`src/rtl/vga_fetch_arbiter.sv`:
```
// Pixel memory arbiter: display prefetch (strict priority) plus host read/write port,
// with a 1bpp serialiser that tracks the beam one word ahead.
module vga_fetch_arbiter #(
    parameter int H_DISPLAY = 800,
    parameter int V_DISPLAY = 600,
    parameter int H_MAX     = 1055,
    parameter int V_MAX     = 627,
    parameter int DATA_W    = 16,
    parameter int ADDR_W    = 15
) (
    input  logic              clk,
    input  logic              rst_n,
    input  logic [10:0]       x,
    input  logic [9:0]        y,
    input  logic              displayOn,
    output logic              pixel,
    output logic              mem_en,
    output logic              mem_we,
    output logic [ADDR_W-1:0] mem_addr,
    output logic [DATA_W-1:0] mem_wdata,
    input  logic [DATA_W-1:0] mem_rdata,
    input  logic              host_req,
    input  logic              host_we,
    input  logic [ADDR_W-1:0] host_addr,
    input  logic [DATA_W-1:0] host_wdata,
    output logic              host_gnt,
    output logic [DATA_W-1:0] host_rdata,
    output logic              host_rvalid
);
    localparam int WPL = H_DISPLAY / DATA_W;
    localparam int SH  = $clog2(DATA_W);
    localparam logic [SH-1:0] FETCH_PH = SH'(DATA_W - 4);
    localparam logic [SH-1:0] LOAD_PH  = SH'(DATA_W - 1);

    logic [ADDR_W-1:0] cur_base_q, cur_base_d;
    logic [ADDR_W-1:0] nxt_base_q, nxt_base_d;
    logic [DATA_W-1:0] pending_q, pending_d;
    logic [DATA_W-1:0] shift_q, shift_d;
    logic [DATA_W-1:0] host_rdata_q;
    logic              disp_rd_q, disp_rd_d;
    logic              host_rd_q, host_rd_d;

    logic [10:0]       word_k;
    logic [9:0]        nr;
    logic              fetch_line, fetch_next, fetch_due, load;
    logic [ADDR_W-1:0] disp_addr;

    assign word_k = x >> SH;

    always_comb begin
        nr         = (y == 10'(V_MAX)) ? 10'd0 : y + 10'd1;
        fetch_line = (x[SH-1:0] == FETCH_PH) && (word_k + 11'd1 < 11'(WPL)) &&
                     (y < 10'(V_DISPLAY));
        fetch_next = (x == 11'(H_MAX - 3)) && (nr < 10'(V_DISPLAY));
        fetch_due  = fetch_line || fetch_next;
        disp_addr  = fetch_line ? cur_base_q + ADDR_W'(word_k) + ADDR_W'(1) : nxt_base_q;
        load       = ((x[SH-1:0] == LOAD_PH) && (x < 11'(H_DISPLAY - 1))) ||
                     (x == 11'(H_MAX));
    end

    // Held in reset the memory and host strobes go quiet immediately, not at the next edge.
    always_comb begin
        mem_en    = 1'b0;
        mem_we    = 1'b0;
        mem_addr  = '0;
        mem_wdata = '0;
        host_gnt  = 1'b0;
        if (rst_n) begin
            if (fetch_due) begin
                mem_en   = 1'b1;
                mem_addr = disp_addr;
            end else if (host_req) begin
                mem_en    = 1'b1;
                mem_we    = host_we;
                mem_addr  = host_addr;
                mem_wdata = host_wdata;
                host_gnt  = 1'b1;
            end
        end
    end

    // Line bases step by WPL at each line end so no multiplier is needed.
    always_comb begin
        cur_base_d = cur_base_q;
        nxt_base_d = nxt_base_q;
        if (x == 11'(H_MAX)) begin
            cur_base_d = nxt_base_q;
            nxt_base_d = (nr == 10'(V_MAX)) ? '0 : nxt_base_q + ADDR_W'(WPL);
        end
    end

    always_comb begin
        disp_rd_d   = mem_en && !host_gnt;
        host_rd_d   = host_gnt && !host_we;
        pending_d   = disp_rd_q ? mem_rdata : pending_q;
        shift_d     = load ? pending_q : (shift_q << 1);
        host_rvalid = host_rd_q;
        host_rdata  = host_rd_q ? mem_rdata : host_rdata_q;
        pixel       = displayOn & shift_q[DATA_W-1];
    end

    always_ff @(posedge clk or negedge rst_n) begin
        if (!rst_n) begin
            cur_base_q   <= '0;
            nxt_base_q   <= '0;
            pending_q    <= '0;
            shift_q      <= '0;
            host_rdata_q <= '0;
            disp_rd_q    <= 1'b0;
            host_rd_q    <= 1'b0;
        end else begin
            cur_base_q   <= cur_base_d;
            nxt_base_q   <= nxt_base_d;
            pending_q    <= pending_d;
            shift_q      <= shift_d;
            host_rdata_q <= host_rdata;
            disp_rd_q    <= disp_rd_d;
            host_rd_q    <= host_rd_d;
        end
    end
endmodule
```
`config.mk`:
```
export PLATFORM = ihp-sg13g2
export DESIGN_NAME = vga_fetch_arbiter
export DESIGN_NICKNAME = d
export VERILOG_FILES = /design/src/rtl/vga_fetch_arbiter.sv
export SDC_FILE = /design/constraint.sdc
export NUM_CORES = 1
export LEC_CHECK = 0
export ABC_AREA = 0
export BUFFER_PORTS_ARGS = -buffer_cell sg13g2_buf_2
export CAP_MARGIN = 20
export CORE_MARGIN = 18
export CORE_UTILIZATION = 39
export CTS_BUF_LIST = sg13g2_buf_8 sg13g2_buf_16
export CTS_CLUSTER_DIAMETER = 40
export DETAILED_ROUTE_END_ITERATION = 8
export RECOVER_POWER = 50
export SLEW_MARGIN = 20
export SYNTH_ARGS = -nofsm -noshare
export SYNTH_HDL_FRONTEND = slang
export SYNTH_SLANG_ARGS = --single-unit
export TNS_END_PERCENT = 1
```
`constraint.sdc`:
```
create_clock -name clk -period 1.3 [get_ports clk]
set_clock_uncertainty 0.05 [all_clocks]
set_input_delay 0.13 -clock clk [delete_from_list [all_inputs] [get_ports clk]]
set_output_delay 0.13 -clock clk [all_outputs]
set_load 0.02 [all_outputs]
```
==> results of run 1 <==
[cell type report]
class / instances / area [um^2]
clock buffers: 17 / 749.3
fillers: 1058 / 8629
flip-flops and latches: 78 / 3828
clock inverters: 2 / 10.89
inverters: 9 / 48.99
multi-input cells: 314 / 3709
repair buffers: 264 / 2762
[worst max-delay path: cells and delay by family, from the launching register on]
family	cells	cell delay, ps
AO/OA/AOI/OAI	3	380
XOR/XNOR	1	110
buffers and inverters	3	360
flip-flops	1	190
AND/OR/NAND/NOR	2	190
[cells in the final DEF, fill, tap and decap left out, types with 4 or more instances in the layout]
cell,count
nand2_1,32
xnor2_1,12
nand4_1,7
and3_1,5
nor2b_1,4
buf_8,19
and2_2,9
and2_1,25
nor3_2,4
a21oi_2,4
nor3_1,4
dlygate4sd3_1,16
a21oi_1,10
xor2_1,15
o21ai_1,29
buf_1,98
dfrbpq_2,4
dfrbpq_1,74
buf_16,20
a21o_1,6
nand2b_1,4
buf_2,124
and4_1,4
nand3_1,18
nor2_1,28
mux2_1,68
or2_1,9
inv_1,11
buf_4,4
[per-stage QoR]
stage	utilization	std cells	power (uW)	hold WS (ps)
floorplan	-	430	3845	132.8
global placement	0.4935	646	4134	206.5
detailed placement	0.4935	646	4154	210.8
CTS	0.5622	683	6886	5.171
global route	0.5628	684	7044	9.835
finish	0.5628	684	6836	9.262
[cell families after synthesis]
kind of cell	synth area share
XOR/XNOR	0.05005
multiplexers	0.1576
flip-flops	0.4880
AO/OA/AOI/OAI	0.06672
AND/OR/NAND/NOR	0.1918
buffers and inverters	0.04588
[metal layers]
metal   routed length (um)  share of wire  vias up  global-route usage
Metal4                 325          0.018        0            0.002871
Metal5                   0              0        -                   0
Metal3                7071           0.40       62              0.1116
Metal2               10380           0.58     1711              0.2034
Metal1                   -              -     2046                   -
[power by group through the flow]
stage	registers (uW)	logic (uW)	clock network, uW
after floorplan	3530	316	0
after global placement	3540	597	0
after detailed placement	3540	611	0
after CTS	3520	690	2680
after global routing	3530	740	2780
final	3520	683	2640
[worst max-delay path by stage]
stage	startpoint	to	slack [ps]	cells after the start
after detailed placement	x[6]	mem_addr[10]	-230	10
after global routing	cur_base_q[2]	mem_addr[10]	-470	8
after CTS	cur_base_q[1]	mem_addr[10]	-400	8
final	cur_base_q[2]	mem_addr[14]	-390	9
after global placement	x[6]	mem_addr[10]	-200	10
after floorplan	y[2]	mem_addr[0]	-20	9
[sequential cells by signal, summed over array words and instances (netlist names)]
| name | flops |
|---|---|
| host_rdata_q | 16 |
| pending_q | 16 |
| shift_q | 16 |
| cur_base_q | 14 |
| nxt_base_q | 14 |
| disp_rd_q | 1 |
| host_rvalid | 1 |
[what timing repair did]
action / CTS / global route
gates resized for setup: 30 / 6
setup buffers: 2 / 1
hold endpoints to repair: 25 / 0
pin swaps: 23 / 8
hold buffers: 16 / 0
endpoints found under the setup margin: 38 / 34
==> impl_metrics.env, run 1 <==
export IMPL_setup_violations=34
export IMPL_grt_max_degree=17
export IMPL_tightest_slew_ps=256.1
export IMPL_power_density_nw_per_um2=615.4
export IMPL_grt_pass1_vias=4072
export IMPL_pwr_share_seq=0.514
export IMPL_synth_top_area_frac=0.4880
export IMPL_max_cap_viol_count=0
export IMPL_avgRoutedWirePerCell_um=25.99
export IMPL_dieArea_um2=31580
export IMPL_hold_violations=0
export IMPL_avgSynthCellArea_um2=18.21
export IMPL_wl_mm=17.78
export IMPL_drc=0
export IMPL_cp_arrival_ps=1510
export IMPL_yosysMostFrequentCell="dfrbpq_1"
export IMPL_antenna_found_initial=0
export IMPL_coreArea_um2=19740
export IMPL_die_w_um=177.7
export IMPL_final_layout_size_suffix_gt1_frac=0.2822
export IMPL_slew_violations=0
export IMPL_ant_nets=0
export IMPL_fmax_mhz=591.5
export IMPL_fin_setup_tns_ps=-6844
export IMPL_first_pass_iters=4
export IMPL_clk_latency_ps=300
export IMPL_dpl_cell_area_um2=9740
export IMPL_violations="fanout limit, setup timing"
export IMPL_rsz0062_at_grt="yes"
export IMPL_cts_root_buf="buf_8"
export IMPL_sw_frac_of_total=0.1690
export IMPL_crit_path_cell_trace="nor2_2 -> or3_1 -> a221oi_1 -> buf_2 -> buf_1 -> o21ai_1 -> xor2_1 -> o21ai_1 -> buf_2"
export IMPL_yosysWarnings=1
export IMPL_period_minus_slack_ps=1691
export IMPL_criticalPathCategory="flop to primary output"
export IMPL_vias_per_cell=5.583
export IMPL_synth_area_um2=7831
export IMPL_synthTopCellsByCount="dfrbpq_1, mux2_1, and2_1"
export IMPL_synth_seq_area_share=0.4880
export IMPL_synth_nets=503
export IMPL_max_stage_delay_ps=190
export IMPL_drt_first_iter_violations=180
export IMPL_path_clk_slew_ps=30
export IMPL_start_util=0.3968
export IMPL_n_tap_cell=0
export IMPL_clock_path_buffers=2
export IMPL_whs_endpoint="pending_q[4]"
export IMPL_cp_slowest_cell="dfrbpq_2"
export IMPL_die_y_um=177.7
export IMPL_switching_power_uw=1155
export IMPL_hold_path_startpoint="mem_rdata[4]"
export IMPL_ys_types=33
export IMPL_clock_power_share=0.386
export IMPL_regToRegSetupSlack_ps=140
export IMPL_grt_use_total=0.07679
export IMPL_place_ws_ps=-228.0
export IMPL_synth_area_leader_cell="dfrbpq_1"
export IMPL_worstRegToRegCells=7
export IMPL_status="complete, but fails checks"
export IMPL_slew_headroom=0.8979
export IMPL_port_buffers=124
export IMPL_worstPathMaxFanout=6
export IMPL_grt_pass1_wl_mm=27.37
export IMPL_end_kind="primary output"
export IMPL_hpwl_mm=13.80
export IMPL_synthTopCellsByArea="dfrbpq_1, mux2_1, and2_1, o21ai_1, nand2_1"
export IMPL_cp_start_kind="flop"
export IMPL_nNetsFinal=757
export IMPL_cts_buffers=17
export IMPL_grt_overflow=0
export IMPL_diodes=0
export IMPL_layout_setup_ws_ps=-390.6
export IMPL_place_congestion=0.5176
export IMPL_p_leak_uw=0.6311
export IMPL_rows=37
export IMPL_ys_ff_latch=78
export IMPL_fin_area_um2=11110
export IMPL_min_path_cells=2
export IMPL_combPwrFrac=0.100
export IMPL_areaGrowthSynthToFinish_pct=41.84
export IMPL_ys_flop_type="dfrbpq_1"
export IMPL_r2r_start="nxt_base_q[1]"
export IMPL_syn_inst=430
export IMPL_cts_tree="built"
export IMPL_internal_power_uw=5680
export IMPL_drv_fanout=1
export IMPL_vias=3819
export IMPL_reg2reg_to="nxt_base_q[14]"
export IMPL_hold_class="input port to flop"
export IMPL_post_route_period_util=1.300
export IMPL_cp_required_ps=1120
export IMPL_htree_levels=4
export IMPL_vdd_drop_max_mv=23.89
export IMPL_clock_sinks=78
export IMPL_ios=125
No activity file was read; power rests on OpenSTA's default activity.
==> inputs of run 2 (changes only) <==
--- a/config.mk
+++ b/config.mk
@@ -10,8 +10,9 @@
 export CAP_MARGIN = 20
 export CORE_MARGIN = 18
-export CORE_UTILIZATION = 39
+export CORE_UTILIZATION = 49
 export CTS_BUF_LIST = sg13g2_buf_8 sg13g2_buf_16
 export CTS_CLUSTER_DIAMETER = 40
 export DETAILED_ROUTE_END_ITERATION = 8
+export PLACE_DENSITY = 0.79
 export RECOVER_POWER = 50
 export SLEW_MARGIN = 20
==> constraint.sdc (replaced) <==
create_clock -name clk -period 1.4 [get_ports clk]
set_clock_uncertainty 0.05 [all_clocks]
set_input_delay 0.14 -clock clk [delete_from_list [all_inputs] [get_ports clk]]
set_output_delay 0.14 -clock clk [all_outputs]
set_load 0.005 [all_outputs]
==> run 2 against run 1 <==
Worst hold slack improved by 2.0 ps. Sequential power decreased by 7.1%. The run still ends with fanout limit, setup timing unresolved. Worst setup slack better by 170 ps. Clock power fell by 8.0%. Die area down 16%. Utilization up 11 points. Largest power group unchanged. Global-route usage increased by 1.4 points. Flip-flop and latch count stayed put.
==> impl_metrics.env, run 2 (synthesis results as in run 1) <==
export IMPL_pwr_share_seq=0.525
export IMPL_grt_pass1_wl_mm=27.14
export IMPL_tightest_slew_ps=244.2
export IMPL_fin_util=0.6758
export IMPL_combPwrFrac=0.085
export IMPL_die_w_um=162.4
export IMPL_dpl_cell_area_um2=9538
export IMPL_start_util=0.4992
export IMPL_criticalPathCategory="flop to primary output"
export IMPL_slew_headroom=0.9026
export IMPL_avgRoutedWirePerCell_um=26.51
export IMPL_drv_fanout=1
export IMPL_end_kind="primary output"
export IMPL_nNetsFinal=740
export IMPL_worstPathMaxFanout=3
export IMPL_power_density_nw_per_um2=586.8
export IMPL_drc=0
export IMPL_ant_nets=0
export IMPL_reg2reg_to="nxt_base_q[14]"
export IMPL_setup_violations=32
export IMPL_wl_mm=17.68
export IMPL_power_uw=6221
export IMPL_grt_busiest_layer="Metal2"
export IMPL_p_leak_uw=0.4044
export IMPL_clk_latency_ps=290
export IMPL_hold_path_startpoint="mem_rdata[1]"
export IMPL_sw_frac_of_total=0.1583
export IMPL_coreArea_um2=15690
export IMPL_clock_sinks=78
export IMPL_drt_first_iter_violations=187
export IMPL_place_congestion=0.5047
export IMPL_final_cell_mix="buf_2, buf_1, dfrbpq_1"
export IMPL_r2r_start="nxt_base_q[1]"
export IMPL_slew_violations=0
export IMPL_port_buffers=124
export IMPL_ios=125
export IMPL_cp_start_kind="flop"
export IMPL_hpwl_mm=13.85
export IMPL_areaGrowthSynthToFinish_pct=35.38
export IMPL_final_layout_size_suffix_gt1_frac=0.2639
export IMPL_wl_metal2_mm=10.42
export IMPL_cp_endpoint="mem_addr[4]"
export IMPL_period_minus_slack_ps=1625
export IMPL_switching_power_uw=984.5
export IMPL_grt_use_total=0.09037
export IMPL_regToRegSetupSlack_ps=160
export IMPL_worstSetupStartpoint="cur_base_q[2]"
export IMPL_cp_arrival_ps=1440
export IMPL_fin_area_um2=10600
export IMPL_max_cap_viol_count=0
export IMPL_status="complete, but fails checks"
export IMPL_final_common_cell="buf_2"
export IMPL_cts_buffers=17
export IMPL_grt_pass1_vias=4044
export IMPL_num_fill_cells=726
export IMPL_vdd_drop_max_mv=24.63
export IMPL_first_pass_iters=4
export IMPL_rows=33
export IMPL_violations="fanout limit, setup timing"
export IMPL_worstRegToRegCells=7
export IMPL_diodes=0
export IMPL_grt_max_degree=17
export IMPL_hold_class="input port to flop"
export IMPL_post_route_period_util=1.161
export IMPL_antenna_found_initial=0
export IMPL_grt_overflow=0
export IMPL_use_metal4=0.001038
export IMPL_grtUsagemetal2=0.2547
export IMPL_grt_use_metal3=0.1218
export IMPL_clock_path_buffers=2
export IMPL_rsz0062_at_grt="yes"
export IMPL_wl_metal3_mm=6.617
export IMPL_cp_required_ps=1210
export IMPL_htree_levels=4
export IMPL_internal_power_uw=5236
export IMPL_vias_per_cell=5.924
export IMPL_clock_power_share=0.390
export IMPL_fmax_mhz=615.3
export IMPL_layout_setup_ws_ps=-225.2
export IMPL_dieArea_um2=26380
export IMPL_hold_violations=0
export IMPL_path_clk_slew_ps=30
export IMPL_route_metal4_wl_um=644
export IMPL_vias=3951
export IMPL_die_y_um=162.4
export IMPL_cts_tree="built"
export IMPL_reg_top3="host_rdata_q: 16 flops, pending_q: 16 flops, shift_q: 16 flops"
export IMPL_cts_root_buf="buf_8"
export IMPL_n_tap_cell=0
## run 2: stage by stage
| stage | cells | hold slack [ps] | TNS (ps) | setup slack [ps] |
|---|---|---|---|---|
| 2_1_floorplan | 430 | 142.8 | 0 | 49.71 |
| 3_3_place_gp | 632 | 212.7 | -3667 | -142.2 |
| 3_5_place_dp | 632 | 218.7 | -5378 | -205.4 |
| 4_1_cts | 666 | 2.021 | -3740 | -215.4 |
| 5_1_grt | 667 | 7.882 | -6564 | -319.5 |
| 6_report | 667 | 11.29 | -3858 | -225.2 |
## run 2: metal layers
layer / part of all wire / vias to the layer above
Metal1: - / 2015
Metal2: 0.59 / 1810
Metal3: 0.37 / 126
Metal4: 0.036 / 0
Metal5: 0 / -
## run 2: final cells by class
cell class	instances	area [um^2]	share of cell area
clock inverters	2	10.89	0.001027
flip-flops and latches	78	3830	0.3613
multi-input cells	314	3671	0.3462
inverters	9	48.99	0.004621
clock buffers	17	749.3	0.07068
repair buffers	247	2292	0.2162
## run 2: worst max-delay path: stages, from the launching register on
cell      delay (ps)
dfrbpq_2         190
nor2_1            40
buf_1             90
nor3_2           120
buf_2            120
o21ai_1          100
a221oi_1         200
nor3_2            90
o21ai_1          100
buf_2            100
## run 2: worst min path at each step
stage	to	slack (ps)	cells after the start
6_report	pending_q[1]	10	2
5_1_grt	host_rdata_q[0]	8	2
4_1_cts	pending_q[12]	2	2
3_5_place_dp	host_rvalid	220	2
3_3_place_gp	host_rvalid	210	2
2_1_floorplan	host_rvalid	140	1
## run 2: power by group through the flow
stage          clock network [uW]  registers, uW  logic [uW]
2_1_floorplan                   0           3280         219
3_3_place_gp                    0           3280         472
3_5_place_dp                    0           3290         490
4_1_cts                      2460           3270         528
5_1_grt                      2550           3280         574
6_report                     2430           3270         526
## run 2: repair_timing
action / 4_1_cts / 5_1_grt
pin swaps: 21 / 3
hold buffers: 12 / 1
resized for setup: 14 / 4
setup buffers: 3 / 0
setup endpoints to repair: 33 / 38
endpoints found under the hold margin: 17 / 1
==> inputs of run 3 (changes only) <==
- CORE_UTILIZATION: 49 -> 36
- PLACE_DENSITY: 0.79 -> not set
- SLEW_MARGIN: 20 -> 15
==> run 3 against run 2 <==
Critical path depth unchanged. Register-to-register slack about the same. Largest power group unchanged. Via count decreased by 5.5%. Routed wire length about the same. Global-route usage decreased by 2.0 points. Fmax decreased by 1.7%. The run still ends with fanout limit, setup timing unresolved. Non-clock buffer count increased by 3.
==> impl_metrics.env, run 3 (synthesis results as in run 1) <==
export IMPL_status="complete, but fails checks"
export IMPL_violations="fanout limit, setup timing"
export IMPL_vias=3733
export IMPL_grt_pass1_vias=3961
export IMPL_cp_num_cells=9
export IMPL_power_density_nw_per_um2=582.1
export IMPL_r2r_start="nxt_base_q[1]"
export IMPL_nNetsFinal=743
export IMPL_internal_power_uw=5246
export IMPL_switching_power_uw=995.7
export IMPL_clock_sinks=78
export IMPL_die_w_um=183.5
export IMPL_drt_first_iter_violations=157
export IMPL_clock_path_buffers=2
export IMPL_p_leak_uw=0.7304
export IMPL_slew_violations=0
export IMPL_grt_use_total=0.07021
export IMPL_combPwrFrac=0.085
export IMPL_slew_headroom=0.8957
export IMPL_final_cell_mix="buf_2, buf_1, dfrbpq_1"
export IMPL_rsz0062_at_grt="yes"
export IMPL_cts_buffers=17
export IMPL_diodes=0
export IMPL_final_common_cell="buf_2"
export IMPL_cp_required_ps=1210
export IMPL_period_minus_slack_ps=1653
export IMPL_port_buffers=124
export IMPL_place_congestion=0.5069
export IMPL_fin_util=0.5083
export IMPL_hold_violations=0
export IMPL_pwr_share_seq=0.523
export IMPL_critical_path_top_delay_family="compound AO/OA/AOI/OAI gates"
export IMPL_clk_latency_ps=290
export IMPL_start_util=0.3712
export IMPL_grt_max_degree=17
export IMPL_reg_top3="host_rdata_q: 16 flops, pending_q: 16 flops, shift_q: 16 flops"
export IMPL_cp_slowest_cell="dfrbpq_2"
export IMPL_rows=38
export IMPL_max_cap_viol_count=0
export IMPL_fmax_mhz=605.0
export IMPL_cts_root_buf="buf_8"
export IMPL_hold_ws_ps=15.66
export IMPL_reg2reg_to="nxt_base_q[14]"
export IMPL_first_pass_iters=4
export IMPL_antenna_found_initial=0
export IMPL_areaGrowthSynthToFinish_pct=36.96
export IMPL_worstRegToRegCells=7
export IMPL_dieArea_um2=33670
export IMPL_ios=125
export IMPL_wl_mm=17.67
export IMPL_criticalPathCategory="flop to primary output"
export IMPL_sw_frac_of_total=0.1595
export IMPL_cp_arrival_ps=1460
export IMPL_vdd_drop_max_mv=14.12
export IMPL_grt_pass1_wl_mm=26.81
export IMPL_hold_class="input port to flop"
export IMPL_coreArea_um2=21100
export IMPL_path_clk_slew_ps=30
export IMPL_tightest_slew_ps=261.4
export IMPL_layout_setup_ws_ps=-252.8
export IMPL_crit_path_cell_trace="nor2_2 -> buf_1 -> nor3_2 -> buf_1 -> o21ai_1 -> a221oi_1 -> nor3_1 -> o21ai_1 -> buf_2"
export IMPL_num_fill_cells=1179
export IMPL_end_kind="primary output"
export IMPL_clock_power_share=0.392
export IMPL_hpwl_mm=14.23
export IMPL_setup_violations=34
export IMPL_n_tap_cell=0
export IMPL_cp_start_kind="flop"
export IMPL_vias_per_cell=5.572
export IMPL_worstSetupStartpoint="cur_base_q[2]"
export IMPL_cts_tree="built"
export IMPL_path_buf_inv=3
export IMPL_post_route_period_util=1.181
export IMPL_worstPathMaxFanout=4
export IMPL_final_layout_size_suffix_gt1_frac=0.2612
export IMPL_max_stage_delay_ps=190
export IMPL_drc=0
export IMPL_htree_levels=4
export IMPL_ant_nets=0
export IMPL_die_y_um=183.5
export IMPL_avgRoutedWirePerCell_um=26.37
export IMPL_min_path_cells=2
export IMPL_drv_fanout=1
export IMPL_grt_overflow=0
export IMPL_cp_endpoint="mem_addr[4]"
export IMPL_regToRegSetupSlack_ps=160
run 3: changes by cell type in the layout (fill, tap and decap cells not counted), sizes merged:
cell         previous run  this run
buf                   251       253
dlygate4sd3            13        14
run 3: metrics by stage:
step           instance area, um^2  worst slack [ps]  total power, uW  setup TNS (ps)  cells
2_1_floorplan                 7831             49.71             3496               0    430
3_3_place_gp                  9604            -129.5             3768           -2897    636
3_5_place_dp                  9604            -155.4             3787           -4035    636
4_1_cts                      10650            -271.0             6279           -4041    665
5_1_grt                      10720            -360.9             6427           -6510    670
6_report                     10720            -252.8             6243           -3932    670
run 3: how the worst min path moves through the flow:
stage / start / to
finish: mem_rdata[8] / pending_q[8]
global placement: host_we / host_rvalid
detailed placement: host_we / host_rvalid
floorplan: host_we / host_rvalid
global route: mem_rdata[8] / host_rdata_q[8]
CTS: mem_rdata[6] / pending_q[6]
run 3: cell type report:
class                           count  area [um^2]  area share
Multi-Input combinational cell    314         3672      0.3424
Inverter                            9        48.99    0.004568
Clock inverter                      2        10.89    0.001015
Clock buffer                       17        749.3     0.06987
Timing Repair Buffer              250         2417      0.2253
Sequential cell                    78         3827      0.3568
run 3: layer usage:
metal | GRT usage | up-vias | routed length [um]
Metal1 | - | 2024 | -
Metal2 | 0.1860 | 1661 | 10260
Metal3 | 0.1042 | 48 | 7158
Metal4 | 0 | 0 | 255
Metal5 | 0 | - | 0
run 3: timing repair:
item | CTS | global route
endpoints found under the hold margin | 9 | 5
setup endpoints to repair | 34 | 42
hold buffers | 9 | 5
setup buffers | 1 | 0
pin swaps | 23 | 6
resized for setup | 15 | 4
run 3: power groups by stage:
| stage | Clock (uW) | Combinational, uW | Sequential, uW |
|---|---|---|---|
| 2_1_floorplan | 0 | 219 | 3280 |
| 3_3_place_gp | 0 | 483 | 3290 |
| 3_5_place_dp | 0 | 495 | 3290 |
| 4_1_cts | 2480 | 534 | 3270 |
| 5_1_grt | 2570 | 585 | 3270 |
| 6_report | 2440 | 533 | 3270 |
run 3: worst reg2reg max path: stages, from the launching register on:
cell	delay, ps
dfrbpq_1	210
and3_1	170
nor3_1	90
nor4_1	200
buf_2	140
nand3_1	90
xor2_1	110
nor2_1	60
